==> src/rtl/mem_access_unit_pkg.sv <==
// Shared constants and types for the MEM-stage data memory access unit.
package mem_access_unit_pkg;

    localparam logic [2:0] NOREGWRITE = 3'd0;
    localparam logic [2:0] LB         = 3'd1;
    localparam logic [2:0] LH         = 3'd2;
    localparam logic [2:0] LW         = 3'd3;
    localparam logic [2:0] LBU        = 3'd4;
    localparam logic [2:0] LHU        = 3'd5;

    localparam logic [1:0] WB_ALU   = 2'd0;
    localparam logic [1:0] WB_CACHE = 2'd1;
    localparam logic [1:0] WB_CSR   = 2'd2;

    typedef enum logic {
        ST_IDLE = 1'b0,
        ST_WAIT = 1'b1
    } mau_state_e;

endpackage

==> src/rtl/mem_access_unit_load_extend.sv <==
// Selects and sign/zero-extends the loaded byte/halfword/word from a read word.
module load_extend
    import mem_access_unit_pkg::*;
(
    input  logic [2:0]  load_type,
    input  logic [1:0]  addr_lo,
    input  logic [31:0] word,
    output logic [31:0] data
);

    logic [7:0]  byte_sel;
    logic [15:0] half_sel;

    always_comb begin
        byte_sel = word[7:0];
        case (addr_lo)
            2'd1:    byte_sel = word[15:8];
            2'd2:    byte_sel = word[23:16];
            2'd3:    byte_sel = word[31:24];
            default: byte_sel = word[7:0];
        endcase
        // addr_lo[0] is deliberately ignored for halfwords
        half_sel = addr_lo[1] ? word[31:16] : word[15:0];

        data = word;
        case (load_type)
            LB:      data = {{24{byte_sel[7]}}, byte_sel};
            LBU:     data = {24'd0, byte_sel};
            LH:      data = {{16{half_sel[15]}}, half_sel};
            LHU:     data = {16'd0, half_sel};
            LW:      data = word;
            default: data = word;
        endcase
    end

endmodule

==> src/rtl/mem_access_unit.sv <==
// MEM-stage data memory access FSM: issues one registered request per op, stalls
// the pipeline until ack, and returns the extended load result to WB.
module mem_access_unit
    import mem_access_unit_pkg::*;
(
    input  logic        clk,
    input  logic        rst_n,
    input  logic [1:0]  wb_select_MEM,
    input  logic [2:0]  load_type_MEM,
    input  logic [3:0]  cache_write_en_MEM,
    input  logic [31:0] addr_MEM,
    input  logic [31:0] store_data_MEM,
    input  logic        flushM,
    output logic        mem_req,
    output logic [3:0]  mem_we,
    output logic [31:0] mem_addr,
    output logic [31:0] mem_wdata,
    input  logic        mem_ack,
    input  logic [31:0] mem_rdata,
    output logic        mem_stall,
    output logic [31:0] load_data_WB,
    output logic [31:0] perf_access_cnt,
    output logic [31:0] perf_stall_cnt
);

    mau_state_e  state_q, state_d;
    logic        req_q, req_d;
    logic [3:0]  we_q, we_d;
    logic [31:0] addr_q, addr_d;
    logic [31:0] wdata_q, wdata_d;
    logic [2:0]  ltype_q, ltype_d;
    logic        kill_q, kill_d;
    logic [31:0] load_q, load_d;
    logic [31:0] acc_q, acc_d;
    logic [31:0] stl_q, stl_d;
    logic        access;
    logic        stall;
    logic [31:0] ext_data;

    assign access = (wb_select_MEM == WB_CACHE) || (cache_write_en_MEM != 4'd0);

    load_extend u_load_extend (
        .load_type (ltype_q),
        .addr_lo   (addr_q[1:0]),
        .word      (mem_rdata),
        .data      (ext_data)
    );

    always_comb begin
        state_d = state_q;
        req_d   = req_q;
        we_d    = we_q;
        addr_d  = addr_q;
        wdata_d = wdata_q;
        ltype_d = ltype_q;
        kill_d  = kill_q;
        load_d  = load_q;
        acc_d   = acc_q;
        stall   = 1'b0;
        case (state_q)
            ST_IDLE: begin
                if (access && !flushM) begin
                    stall   = 1'b1;
                    state_d = ST_WAIT;
                    req_d   = 1'b1;
                    we_d    = cache_write_en_MEM;
                    addr_d  = addr_MEM;
                    wdata_d = store_data_MEM;
                    ltype_d = load_type_MEM;
                    kill_d  = 1'b0;
                end
            end
            ST_WAIT: begin
                // a flushed op still runs to completion; only its write-back is dropped
                if (flushM) begin
                    kill_d = 1'b1;
                end
                if (mem_ack) begin
                    state_d = ST_IDLE;
                    req_d   = 1'b0;
                    kill_d  = 1'b0;
                    acc_d   = acc_q + 32'd1;
                    if ((ltype_q != NOREGWRITE) && !kill_q && !flushM) begin
                        load_d = ext_data;
                    end
                end else begin
                    stall = 1'b1;
                end
            end
            default: state_d = ST_IDLE;
        endcase
        stl_d = stall ? (stl_q + 32'd1) : stl_q;
    end

    always_ff @(posedge clk or negedge rst_n) begin
        if (!rst_n) begin
            state_q <= ST_IDLE;
            req_q   <= 1'b0;
            we_q    <= 4'd0;
            addr_q  <= 32'd0;
            wdata_q <= 32'd0;
            ltype_q <= NOREGWRITE;
            kill_q  <= 1'b0;
            load_q  <= 32'd0;
            acc_q   <= 32'd0;
            stl_q   <= 32'd0;
        end else begin
            state_q <= state_d;
            req_q   <= req_d;
            we_q    <= we_d;
            addr_q  <= addr_d;
            wdata_q <= wdata_d;
            ltype_q <= ltype_d;
            kill_q  <= kill_d;
            load_q  <= load_d;
            acc_q   <= acc_d;
            stl_q   <= stl_d;
        end
    end

    assign mem_req         = req_q;
    assign mem_we          = we_q;
    assign mem_addr        = {addr_q[31:2], 2'b00};
    assign mem_wdata       = wdata_q;
    assign mem_stall       = stall;
    assign load_data_WB    = load_q;
    assign perf_access_cnt = acc_q;
    assign perf_stall_cnt  = stl_q;

endmodule
==> config.mk <==
export PLATFORM = asap7
export DESIGN_NAME = mem_access_unit
export DESIGN_NICKNAME = d
export VERILOG_FILES = /design/src/rtl/mem_access_unit_pkg.sv /design/src/rtl/mem_access_unit_load_extend.sv /design/src/rtl/mem_access_unit.sv
export SDC_FILE = /design/constraint.sdc
export NUM_CORES = 1
export LEC_CHECK = 0
export BUFFER_PORTS_ARGS = -buffer_cell BUFx2_ASAP7_75t_R
export CAP_MARGIN = 10
export CORE_UTILIZATION = 25
export CORNER = TC
export CTS_CLUSTER_SIZE = 28
export DETAILED_ROUTE_END_ITERATION = 12
export GPL_ROUTABILITY_DRIVEN = 0
export PLACE_DENSITY_LB_ADDON = 0.12
export REMOVE_ABC_BUFFERS = 1
export SYNTH_ARGS = -nofsm -noshare
export SYNTH_HDL_FRONTEND = slang
export SYNTH_SLANG_ARGS = --single-unit
==> constraint.sdc <==
# times in ps, capacitances in fF
create_clock -name clk -period 360 [get_ports clk]
set_input_delay 72 -clock clk [delete_from_list [all_inputs] [get_ports clk]]
set_output_delay 72 -clock clk [all_outputs]
set_load 2 [all_outputs]
==> asap7_excerpts/config.mk <==
# Excerpt of asap7/config.mk
# A value set with ?= is a default, which the design's own settings replace.
export DONT_USE_CELLS          = *x1p*_ASAP7* *xp*_ASAP7*
export DONT_USE_CELLS          += SDF* ICG*
export IO_PLACER_H             ?= M4
export IO_PLACER_V             ?= M5
export MIN_ROUTING_LAYER       ?= M2
export MIN_CLK_ROUTING_LAYER   ?= M4
export MAX_ROUTING_LAYER       ?= M7
==> asap7_excerpts/tech.lef <==
# Excerpt of asap7/lef/asap7_tech_1x_201209.lef
LAYER M2
  TYPE ROUTING ;
  DIRECTION HORIZONTAL ;
  WIDTH 0.018 ;
  PITCH 0.045 0.036 ;
END M2
LAYER M3
  TYPE ROUTING ;
  DIRECTION VERTICAL ;
  PITCH 0.036 ;
  WIDTH 0.018 ;
END M3
LAYER M4
  TYPE ROUTING ;
  DIRECTION HORIZONTAL ;
  PITCH 0.048 ;
  WIDTH 0.024 ;
END M4
LAYER M5
  TYPE ROUTING ;
  DIRECTION VERTICAL ;
  PITCH 0.048 ;
  WIDTH 0.024 ;
END M5
LAYER M6
  TYPE ROUTING ;
  DIRECTION HORIZONTAL ;
  PITCH 0.064 ;
  WIDTH 0.032 ;
END M6
LAYER M7
  TYPE ROUTING ;
  DIRECTION VERTICAL ;
  PITCH 0.064 ;
  WIDTH 0.032 ;
  TYPE ROUTING ;
  DIRECTION VERTICAL ;
END M7
# Excerpt of asap7/lef/asap7sc7p5t_28_R_1x_220121a.lef
SITE asap7sc7p5t
  CLASS CORE ;
  SIZE 0.054 BY 0.270 ;
END asap7sc7p5t
==> asap7_excerpts/setRC.tcl <==
# Excerpt of asap7/setRC.tcl
# Resistance in kohm and capacitance in fF, per um of wire. Final timing uses extracted values instead.
set_layer_rc -layer M2 -resistance 4.62311E-02 -capacitance 1.84542E-01
set_layer_rc -layer M3 -resistance 3.63251E-02 -capacitance 1.53955E-01
set_layer_rc -layer M4 -resistance 2.03083E-02 -capacitance 1.89434E-01
set_layer_rc -layer M5 -resistance 1.93005E-02 -capacitance 1.71593E-01
set_layer_rc -layer M6 -resistance 1.18619E-02 -capacitance 1.76146E-01
set_layer_rc -layer M7 -resistance 1.25311E-02 -capacitance 1.47030E-01
set_wire_rc -signal -resistance 3.23151E-02 -capacitance 1.73323E-01
set_wire_rc -clock -resistance 5.13971E-02 -capacitance 1.44549E-01
==> asap7_excerpts/cells.lib <==
/* Parts of the Liberty data used for synthesis and timing (excerpt, values as in the source).
   Cells: for some kinds of gate, the type with the most instances after synthesis of run 1. Some
   cells of the worst setup path after layout of run 1 are included. Some of that path's arcs have
   their delay table, with only the index points near the path's slews and loads. Where several
   tables fit an arc's edges, the slowest sets its delay; tables that set no delay on this path are
   left out. Further tables are examples, with their first few index points only. Units and nominal
   conditions, the same in each file, are given once. Everything else is left out. */
/* asap7/lib/NLDM/asap7sc7p5t_AO_RVT_TT_nldm_211120.lib.gz */
library (asap7sc7p5t_AO_RVT_TT_nldm_211120) {
  delay_model : table_lookup;
  capacitive_load_unit (1,ff);
  leakage_power_unit : "1pW";
  time_unit : "1ps";
  voltage_unit : "1V";
  nom_temperature : 25;
  nom_voltage : 0.7;
  operating_conditions (PVT_0P7V_25C) {
    process : 1;
    temperature : 25;
    voltage : 0.7;
  }
  lu_table_template (delay_template_7x7_x1) {
    variable_1 : input_net_transition;
    variable_2 : total_output_net_capacitance;
  }
  cell (AO21x1_ASAP7_75t_R) {
    area : 0.08748;
    leakage_power () {
      value : 121.333;
    }
    pin (Y) {
      direction : output;
      function : "(A1 * A2) + (B)";
    }
    pin (A1) {
      direction : input;
      capacitance : 0.556025;
      rise_capacitance : 0.556025;
      fall_capacitance : 0.547479;
    }
    pin (A2) {
      direction : input;
      capacitance : 0.57002;
      rise_capacitance : 0.57002;
      fall_capacitance : 0.56961;
    }
    pin (B) {
      direction : input;
      capacitance : 0.570737;
      rise_capacitance : 0.56451;
      fall_capacitance : 0.570737;
    }
  }
  cell (AO21x2_ASAP7_75t_R) {
    area : 0.10206;
    pin (Y) {
      direction : output;
      function : "(A1 * A2) + (B)";
      timing () {
        related_pin : "B";
        timing_sense : positive_unate;
        timing_type : combinational;
        when : "(!A1 * A2)";
        cell_fall (delay_template_7x7_x1) {
          index_1 ("5, 10, 20");
          index_2 ("1.44, 2.88");
          values ( \
            "25.3696, 28.8538", \
            "26.6295, 30.1124", \
            "29.1894, 32.6963" \
          );
        }
      }
    }
    pin (A1) {
      direction : input;
      capacitance : 0.556339;
      rise_capacitance : 0.556339;
      fall_capacitance : 0.548766;
    }
    pin (A2) {
      direction : input;
      capacitance : 0.5718;
      rise_capacitance : 0.5718;
      fall_capacitance : 0.571398;
    }
    pin (B) {
      direction : input;
      capacitance : 0.572446;
      rise_capacitance : 0.565206;
      fall_capacitance : 0.572446;
    }
  }
}
/* asap7/lib/NLDM/asap7sc7p5t_INVBUF_RVT_TT_nldm_220122.lib.gz */
library (asap7sc7p5t_INVBUF_RVT_TT_nldm_211120) {
  lu_table_template (delay_template_7x7_x1) {
    variable_1 : input_net_transition;
    variable_2 : total_output_net_capacitance;
  }
  power_lut_template (power_template_7x7_x1) {
    variable_1 : input_transition_time;
    variable_2 : total_output_net_capacitance;
  }
  cell (BUFx2_ASAP7_75t_R) {
    area : 0.0729;
    pin (Y) {
      direction : output;
      function : "A";
      timing () {
        related_pin : "A";
        timing_sense : positive_unate;
        timing_type : combinational;
        cell_rise (delay_template_7x7_x1) {
          index_1 ("10, 20, 40");
          index_2 ("1.44, 2.88");
          values ( \
            "18.9382, 22.2233", \
            "22.2077, 25.515", \
            "27.6291, 31.04" \
          );
        }
      }
    }
    pin (A) {
      direction : input;
      capacitance : 0.534279;
      rise_capacitance : 0.534279;
      fall_capacitance : 0.53423;
    }
  }
  cell (INVx1_ASAP7_75t_R) {
    area : 0.04374;
    leakage_power () {
      value : 51.1588;
    }
    pin (Y) {
      direction : output;
      function : "!A";
      internal_power () {
        related_pin : "A";
        rise_power (power_template_7x7_x1) {
          index_1 ("5, 10");
          index_2 ("0.72, 1.44, 2.88");
          values ( \
            "0.121576, 0.124757, 0.126906", \
            "0.116237, 0.119238, 0.120157" \
          );
        }
      }
    }
    pin (A) {
      direction : input;
      capacitance : 0.619928;
      rise_capacitance : 0.619928;
      fall_capacitance : 0.619647;
    }
  }
}
/* asap7/lib/NLDM/asap7sc7p5t_SEQ_RVT_TT_nldm_220123.lib */
library (asap7sc7p5t_SEQ_RVT_TT_nldm_220123) {
  power_lut_template (passive_power_template_7x1) {
    variable_1 : input_transition_time;
  }
  cell (DFFASRHQNx1_ASAP7_75t_R) {
    area : 0.37908;
    leakage_power () {
      value : 288.555;
    }
    pin (QN) {
      direction : output;
      function : "IQN";
    }
    pin (CLK) {
      direction : input;
      capacitance : 0.462899;
      rise_capacitance : 0.462899;
      fall_capacitance : 0.461096;
      internal_power () {
        when : "(!D * !RESETN * !SETN * !QN)";
        rise_power (passive_power_template_7x1) {
          index_1 ("5, 10");
          values ( \
            "0.267014, 0.264108" \
          );
        }
      }
    }
    pin (D) {
      direction : input;
      capacitance : 0.561679;
      rise_capacitance : 0.561679;
      fall_capacitance : 0.558755;
    }
    pin (RESETN) {
      direction : input;
      capacitance : 0.73979;
      rise_capacitance : 0.73979;
      fall_capacitance : 0.737324;
    }
    pin (SETN) {
      direction : input;
      capacitance : 1.07945;
      rise_capacitance : 1.07724;
      fall_capacitance : 1.07945;
    }
    ff (IQN,IQNN) {
      clear : "!SETN";
      clocked_on : "CLK";
      next_state : "!D";
      preset : "!RESETN";
    }
  }
}
/* asap7/lib/NLDM/asap7sc7p5t_SIMPLE_RVT_TT_nldm_211120.lib.gz */
library (asap7sc7p5t_SIMPLE_RVT_TT_nldm_211120) {
  lu_table_template (delay_template_7x7_x1) {
    variable_1 : input_net_transition;
    variable_2 : total_output_net_capacitance;
  }
  cell (AND2x2_ASAP7_75t_R) {
    area : 0.08748;
    leakage_power () {
      value : 149.786;
    }
    pin (Y) {
      direction : output;
      function : "(A * B)";
      timing () {
        related_pin : "B";
        timing_sense : positive_unate;
        timing_type : combinational;
        cell_fall (delay_template_7x7_x1) {
          index_1 ("20, 40, 80");
          index_2 ("1.44, 2.88, 5.76");
          values ( \
            "24.3725, 27.4639, 32.7735", \
            "30.8326, 34.0313, 39.3245", \
            "39.9316, 43.3393, 48.9381" \
          );
        }
      }
    }
    pin (A) {
      direction : input;
      capacitance : 0.483326;
      rise_capacitance : 0.483326;
      fall_capacitance : 0.470103;
    }
    pin (B) {
      direction : input;
      capacitance : 0.526322;
      rise_capacitance : 0.526025;
      fall_capacitance : 0.526322;
    }
  }
  cell (OR2x2_ASAP7_75t_R) {
    area : 0.08748;
    pin (Y) {
      direction : output;
      function : "(A) + (B)";
      timing () {
        related_pin : "A";
        timing_sense : positive_unate;
        timing_type : combinational;
        cell_fall (delay_template_7x7_x1) {
          index_1 ("10, 20");
          index_2 ("1.44, 2.88");
          values ( \
            "24.6665, 28.09", \
            "27.2694, 30.695" \
          );
        }
      }
    }
    pin (A) {
      direction : input;
      capacitance : 0.506717;
      rise_capacitance : 0.495458;
      fall_capacitance : 0.506717;
    }
    pin (B) {
      direction : input;
      capacitance : 0.520764;
      rise_capacitance : 0.520764;
      fall_capacitance : 0.519559;
    }
  }
}
; ---- Word level (Yosys, flattened, before mapping)
; Cells that the tools add are included.
[word_totals]
output_inout_bits = 166
wordCells = 50
input_bits = 109
reg_bits = 170
[op_classes]
reduce_logical = 13
n_mux = 13
addsub = 2
bitwise_logic = 1
eq_ne = 11
[ops]
columns = cell, count
row1 = case mux 32 bit (4 select lines), 1
row2 = adder 32 x 1 -> 32 bit (second input constant), 2
row3 = case mux 8 bit (3 select lines), 1
row4 = 2-to-1 mux 16 bit, 1
row5 = AND reduction 2 bit, 4
row6 = 2-to-1 mux 1 bit, 7
row7 = equality test 3 bit (second input constant), 2
row8 = case mux 1 bit (2 select lines), 3
row9 = equality test 2 x 1 -> 1 bit (second input constant), 2
row10 = equality test 2 bit (second input constant), 2
row11 = inequality test 2 bit (second input constant), 2
row12 = nonzero test 4 bit, 1
row13 = equality test 3 x 1 -> 1 bit (second input constant), 1
row14 = equality test 3 x 2 -> 1 bit (second input constant), 1
row15 = logical AND 1 bit, 3
row16 = inequality test 3 bit (second input constant), 1
row17 = AND reduction 3 bit, 1
row18 = nonzero test 3 bit, 1
row19 = zero test 1 bit, 2
row20 = logical OR 1 bit, 1
row21 = inverter 1 bit, 1

; ---- Logic depth before layout (Yosys ltp)
; Gate-level depths: netlist of run 1.
[depth]
ltp_word = 5
mapped_depth = 9
ltp_nobuf = 5

; ---- By module
; A second synthesis of run 1 with hierarchy kept.
[unflattened]
hier_cells = 928
area_unflattened_um2 = 132.022
[modules_own_cells]
columns = module, cells_each, area_per_inst_um2, seq_area_each_um2, instances
row1 = mem_access_unit, 784, 115.036, 64.444, 1
row2 = load_extend, 144, 16.986, 0.000, 1

; ---- Least setup slack after synthesis of run 1
; OpenSTA, ideal clock, no wires.
[synth_timing]
path_kind = reg2reg
startpoint = register stl_q[1], in the netlist perf_stall_cnt[1]
endpoint = register stl_q[20], in the netlist perf_stall_cnt[20]
arrival_time_ps = 291.1
path_stages_with_launch = 7
required_time_ps = 333.2
setup_slack_ps = 42.2
n_path_buf = 1
cell_sequence = DFFASRHQNx1 OR4x1 OR5x1 OR4x1 BUFx2 OR3x1 XNOR2x1
[synth_via]
elab_chain_cells = 1
[synth_lines]
columns = item, line
row1 = from (decl), mem_access_unit.sv:35  ; logic [31:0] stl_q, stl_d;
row2 = from (signal assigned), mem_access_unit.sv:117  ; stl_q <= stl_d;
row3 = adder 32 x 1 -> 32 bit, mem_access_unit.sv:92  ; stl_d = stall ? (stl_q + 32'd1) : stl_q;
; Every way passes these cells.
; A chain may end at the register's enable or synchronous reset.

; ---- Final worst setup path of run 1
[layout_timing]
startpoint = register state_q
endpoint = output mem_stall
[layout_via]
elab_chain_cells = 2
[layout_lines]
columns = item, line
row1 = from (decl), mem_access_unit.sv:26  ; mau_state_e state_q, state_d;
row2 = from (signal assigned), mem_access_unit.sv:108  ; state_q <= state_d;
row3 = inverter 1 bit (no line), -
row4 = case mux 1 bit (2 select lines) *, mem_access_unit.sv:60  ; case (state_q)
row5 = to (decl), mem_access_unit.sv:20  ; output logic mem_stall,
; Every way passes the cells marked *; elsewhere a longest branch is shown, timed or not.

; ---- The excerpt's cells in the synthesized netlist of run 1
[synth_cell_usage]
columns = cell_type, count, area_um2
row1 = INVx1, 174, 7.611
row2 = DFFASRHQNx1, 170, 64.444
row3 = AND2x2, 84, 7.348
row4 = AO21x1, 84, 7.348
row5 = BUFx2, 64, 4.666
row6 = OR2x2, 13, 1.137
row7 = types not in the excerpt (23), 268, 32.061
row8 = total, 857, 124.615

; ---- Worst setup path after layout of run 1, arc by arc
; Extracted parasitics: loads include the wires, and delays are computed at the effective capacitance, not at the whole load.
[layout_path_start]
path_kind = reg2out
launch_clock_arrival_ps = 80.6
[layout_arcs]
columns = cell_type, pins, edges, wire_delay_in_ps, input_slew_ps, fanout, output_load_fF, cell_delay_ps, out_arrival_ps
row1 = DFFASRHQNx1, CLK -> QN, rise -> fall, 0.0, 12.9, 4, 3.55, 72.8, 153.4
row2 = AND2x2, B -> Y, fall -> fall, 0.5, 43.8, 1, 0.65, 29.9, 183.8
row3 = AO21x2, B -> Y, fall -> fall, 0.0, 8.4, 4, 2.59, 28.9, 212.8
row4 = OR2x2, A -> Y, fall -> fall, 0.2, 15.5, 2, 2.23, 27.9, 240.8
row5 = INVx2, A -> Y, fall -> rise, 0.2, 14.9, 2, 1.87, 10.6, 251.6
row6 = BUFx2, A -> Y, rise -> rise, 0.1, 12.2, 1, 2.16, 21.2, 273.0
[layout_path_end]
arrival_time_ps = 273.2
required_time_ps = 288.0
setup_slack_ps = 14.8

==> flow_metrics.py, run 1 <==
metrics = {
    "status": {
        "status": "completed",
    },
    "layout": {
        "drive_above_1_share": 0.404,
        "diodes": 0,
        "instances_no_fill": 1467,
        "fillers": 2451,
        "fin_nets": 1400,
        "syn2layout_area_growth_pct": 30.5,
    },
    "sta": {
        "rsz0062_at_grt": "false",
        "fin_crit_ps": 345,
        "worstMarginPinSlew_ps": 142,
        "maxSlewHeadroom": 0.556,
        "setup_viol": 0,
        "period_share": 0.959,
        "slew_violations": 0,
        "setup_ws_ps": 14.8,
        "skew_ps": 6.39,
        "hold_viol_final": 0,
        "clock.fmax_mhz": 2900,
    },
    "grt": {
        "groute.usage.overall": 0.0700,
        "grt_start_max_net_pins": 46,
        "grt_overflow": 0,
        "grt_pass1_wl_um": 5020,
        "grt_pass1_vias": 8820,
    },
    "cts": {
        "path_clk_slew_ps": 14,
        "htreeDepth": 4,
        "cts_root_buffer": "BUFx8",
        "insertion_delay_ps": 82,
        "numCtsBuffers": 17,
        "clockBufferDepth": 2,
        "cts_sinks": 170,
        "cts_tree": "done",
    },
    "power": {
        "seqPwrFrac": 0.353,
        "power.density_mw_per_mm2": 14000,
        "net-switching-power_w": 0.000785,
        "combinationalPowerShare": 0.371,
        "cellInternalPower_w": 0.00149,
        "clockPowerShare": 0.276,
        "p_sw_frac": 0.346,
        "p_leak_nw": 117,
        "ir_drop_mv": 3.68,
    },
    "worst_setup_path": {
        "critPathArrivalTime_ps": 273,
        "worstPathRequired_ps": 288,
        "startpoint_type": "flop",
        "end_kind": "output port",
        "crit_fanout": 4,
        "crit_type": "flop to output port",
    },
    "floorplan": {
        "die_y_um": 24.3,
        "rows": 82,
        "die_area_um2": 592,
        "core-area_um2": 493,
        "start_util": 0.253,
        "die-width_um": 24.3,
        "io_pins": 275,
    },
    "logic_synthesis": {
        "synth_top_cell_by_area": "DFFASRHQNx1",
        "avgSynthCellArea_um2": 0.145,
        "yosysTopAreaCellShare": 0.517,
        "synth.most_common_cell": "INVx1",
        "async_flop_share": 1.00,
        "synth-main-ff-cell": "DFFASRHQNx1",
        "synthTopCellsByCount": "INVx1 (174), DFFASRHQNx1 (170), AND2x2 (84), AO21x1 (84), BUFx2 (64)",
        "synth_seq_area_share": 0.517,
        "netlist_area_um2": 125,
        "synth_area_leaders": "DFFASRHQNx1 (52%), INVx1 (6.1%), XNOR2x2 (5.9%)",
        "ys_warn_count": 1,
        "yosys.cell_types.count": 29,
        "ys_ff_latch": 170,
        "synthCells": 857,
    },
    "routing": {
        "drt-initial-drc-count": 165,
        "via_per_inst": 6.26,
        "wl_per_cell_um": 2.29,
        "ant_nets": 0,
        "drc_errors": 0,
        "vias": 9178,
        "first_pass_iters": 4,
        "wl_um": 3360,
    },
    "place": {
        "detailedPlace.worstSlack_ps": 24.8,
        "hpwl_um": 2590,
        "dp.cells": 1431,
        "io_buffer_count": 272,
    },
    "flow_run": {
        "cap_violations": 0,
    },
    "hold_path": {
        "min_path_type": "input port to flop",
    },
}
==> registers in the layout (all words and copies together), names as in the netlist <==
register,count
kill_q,1
addr_q,32
perf_stall_cnt,32
mem_req,1
state_q,1
perf_access_cnt,32
mem_we,4
ltype_q,3
load_data_WB,32
mem_wdata,32
==> cells in the final DEF (no fill, tap or decap) <==
master,instances
BUFx2,273
BUFx8,3
NOR3x1,4
NOR2x1,11
AOI211x1,2
INVx3,4
XNOR2x1,4
OR2x2,13
OR3x1,34
BUFx3,36
AO21x1,83
INVx5,4
TIELOx1,2
DFFASRHQNx1,170
OA211x2,5
BUFx6f,6
INVx1,172
AND2x2,84
AO222x2,7
AO211x2,1
NAND2x1,18
AO221x1,7
OA21x2,21
OR5x1,10
AOI22x1,20
BUFx5,1
OAI21x1,7
AOI21x1,22
XOR2x2,1
AND3x1,7
AO21x2,1
OR4x1,33
TIEHIx1,170
BUFx10,3
XNOR2x2,46
INVx2,2
BUFx16f,16
==> cells by family after synthesis <==
| logic type | Yosys count | share of synthesized area |
|---|---|---|
| buf+inv | 244 | 0.103 |
| simple gates | 214 | 0.159 |
| flops | 170 | 0.517 |
| other cells | 2 | 0.000702 |
| xor+xnor | 51 | 0.0661 |
| compound gates | 176 | 0.154 |
==> metal layers <==
layer  up-vias  track usage  routed length, um
M1        3406            -                  -
M2        5132        0.152               1360
M3         480        0.124               1470
M4         160       0.0435                363
M5           0       0.0289                173
M6           0            0                  0
M7           -            0                  0
==> per-stage QoR <==
step	total power (W)	instance area, um2	TNS, ps	util	hold slack, ps
finish	0.00227	163	0	0.330	11.5
global route	0.00237	163	0	0.330	6.05
CTS	0.00230	163	0	0.330	7.98
detailed placement	0.00166	155	0	0.315	56.9
global placement	0.00166	155	0	0.315	57.4
floorplan	0.00135	127	-7810	-	50.8
==> worst paths after layout <==
kind                       cells past startpoint  slack [ps]                from                   to
max in group asynchronous                      3         229               rst_n        mem_wdata[26]
min in group asynchronous                      2          19               rst_n    perf_stall_cnt[7]
hold / removal                                 2          11    load_type_MEM[2]           ltype_q[2]
hold reg to reg                                1          57    load_data_WB[19]     load_data_WB[19]
setup reg to reg                               5          24  perf_access_cnt[2]  perf_access_cnt[22]
setup / recovery                               5          15             state_q            mem_stall
==> layout make-up <==
cell class,instances,area [um2],area share
sequential,170,64.4,0.396
multi-input combinational,441,47.2,0.290
timing repair buffer,315,24.0,0.147
inverter,174,7.64,0.0470
tie,172,7.52,0.0463
clock buffer,23,6.34,0.0390
tap,164,4.78,0.0294
clock inverter,8,0.700,0.00430
==> worst max-delay path: stages, from the launching register on <==
cell,delay (ps)
DFFASRHQNx1,73
AND2x2,30
AO21x2,29
OR2x2,28
INVx2,11
BUFx2,21
==> power groups by stage <==
stage	Clock [W]	Sequential, W	Combinational, W
after CTS	0.000642	0.000804	0.000857
after global routing	0.000662	0.000813	0.000895
after global placement	0	0.000813	0.000850
after detailed placement	0	0.000813	0.000852
after floorplan	0	0.000808	0.000540
final	0.000627	0.000802	0.000842
==> what timing repair did <==
action | 4_1_cts | 5_1_grt
hold buffers | 1 | 0
hold endpoints to repair | 5 | 0
setup buffers | 3 | 1
setup endpoints to repair | 1 | 1
pin swaps | 0 | 1
gates resized for setup | 1 | 2
No activity file was read; power rests on OpenSTA's default activity.
==> run 2, diff against run 1 <==
Settings changed: CORE_ASPECT_RATIO from default to 0.6, RECOVER_POWER from default to 100, SLEW_MARGIN from default to 20.
==> flow_metrics.py, run 2 (synthesis gave the netlist of run 1 again) <==
metrics = {
    "worst_setup_path": {
        "end_kind": "output port",
        "startpoint_type": "flop",
        "worstPathRequired_ps": 288,
        "crit_type": "flop to output port",
        "crit_fanout": 4,
        "r2r_slack_ps": 18,
        "rr_worst_depth": 7,
        "critPathArrivalTime_ps": 274,
    },
    "layout": {
        "finalInstanceArea_um2": 162,
        "diodes": 0,
        "final-seq-area_um2": 64.4,
        "final_common_cell": "BUFx2",
        "syn2layout_area_growth_pct": 30.0,
        "multiInputGateArea_um2": 47.2,
        "fin_nets": 1401,
        "layout_common_cells": "BUFx2 (309), INVx1 (172), DFFASRHQNx1 (170), TIEHIx1 (170), AND2x2 (84)",
        "drive_above_1_share": 0.405,
        "fillers": 2489,
    },
    "place": {
        "io_buffer_count": 272,
        "detailedPlace.worstSlack_ps": 18.1,
        "hpwl_um": 2650,
        "placed_area_um2": 156,
    },
    "cts": {
        "cts_root_buffer": "BUFx8",
        "htreeDepth": 4,
        "insertion_delay_ps": 82,
        "cts_sinks": 170,
        "cts_tree": "done",
        "numCtsBuffers": 17,
        "clockBufferDepth": 2,
        "path_clk_slew_ps": 16,
    },
    "sta": {
        "setup_ws_ps": 14.4,
        "fin_crit_ps": 346,
        "holdWs_ps": 11.2,
        "worstMarginPinSlew_ps": 258,
        "hold_viol_final": 0,
        "clock.fmax_mhz": 2890,
        "skew_ps": 6.90,
        "rsz0062_at_grt": "false",
        "period_share": 0.960,
        "slew_violations": 0,
        "setup_viol": 0,
        "maxSlewHeadroom": 0.195,
    },
    "hold_path": {
        "min_path_type": "input port to flop",
        "min_path_cells": 2,
    },
    "floorplan": {
        "rows": 63,
        "start_util": 0.255,
        "die-width_um": 30.8,
        "core-area_um2": 490,
        "io_pins": 275,
        "die_area_um2": 595,
        "die_y_um": 19.3,
    },
    "routing": {
        "drt-initial-drc-count": 159,
        "drc_errors": 0,
        "via_per_inst": 6.41,
        "wl_per_cell_um": 2.33,
        "ant_nets": 0,
        "first_pass_iters": 4,
        "vias": 9383,
        "wl_um": 3410,
    },
    "power": {
        "ir_drop_mv": 4.34,
        "power_w": 0.00226,
        "p_leak_nw": 115,
        "power.density_mw_per_mm2": 14000,
    },
    "grt": {
        "grt_start_max_net_pins": 52,
        "grt_pass1_vias": 8848,
        "grt_overflow": 0,
        "groute.usage.overall": 0.0696,
        "grt_pass1_wl_um": 5060,
    },
    "status": {
        "status": "completed",
    },
    "flow_run": {
        "cap_violations": 0,
    },
}
run 2: changes by cell type in the layout (fill, tap and decap cells not counted), sizes merged:
cell,delta
CKINVDC,+1
BUF,-1
INV,+2
run 2: what timing repair did:
item	4_1_cts	5_1_grt
hold buffers	1	0
gates resized for setup	1	3
setup buffers	2	2
pin swaps	1	1
hold endpoints to repair	4	0
setup endpoints to repair	1	1
run 2: metal layers:
metal  GRT usage  share of wire  vias up  routed length (um)
M5        0.0294          0.064        0                 219
M6             0              0        0                   0
M2         0.162           0.43     5233                1450
M1             -              -     3407                   -
M3         0.118           0.42      516                1420
M4        0.0365          0.094      227                 319
M7             0              0        -                   0
run 2: power breakdown:
part / internal (W) / leakage, nW / switching [W]
combinational: 0.000396 / 75.2 / 0.000443
sequential: 0.000703 / 29.4 / 0.0000998
clock: 0.000359 / 10.4 / 0.000261
total: 0.00146 / 115 / 0.000804
run 2: worst max-delay path, cell delays in order (launching register included):
cell	delay, ps
DFFASRHQNx1	73
AND2x2	31
AO21x2	30
OR2x2	28
INVx2	10
BUFx3	19
run 2: through the flow:
| step | instances | setup TNS (ps) | utilization |
|---|---|---|---|
| floorplan | 957 | -7810 | - |
| global placement | 1424 | 0 | 0.317 |
| detailed placement | 1426 | 0 | 0.318 |
| CTS | 1461 | 0 | 0.333 |
| global route | 1463 | 0 | 0.331 |
| finish | 1463 | 0 | 0.331 |
run 2: cell type report:
type	count	share of cell area
clock buffers	21	0.0362
clock inverters	11	0.00774
inverters	174	0.0472
multi-input cells	441	0.292
flip-flops and latches	170	0.398
well taps	158	0.0284
tie cells	172	0.0464
repair buffers	316	0.144
run 2: path summary, 6_finish.rpt:
path | startpoint | to
hold / removal | load_type_MEM[2] | ltype_q[2]
setup / recovery | state_q | mem_stall
min in group asynchronous | rst_n | perf_access_cnt[18]
hold reg to reg | load_data_WB[24] | load_data_WB[24]
setup reg to reg | addr_q[1] | load_data_WB[20]
max in group asynchronous | rst_n | load_data_WB[7]
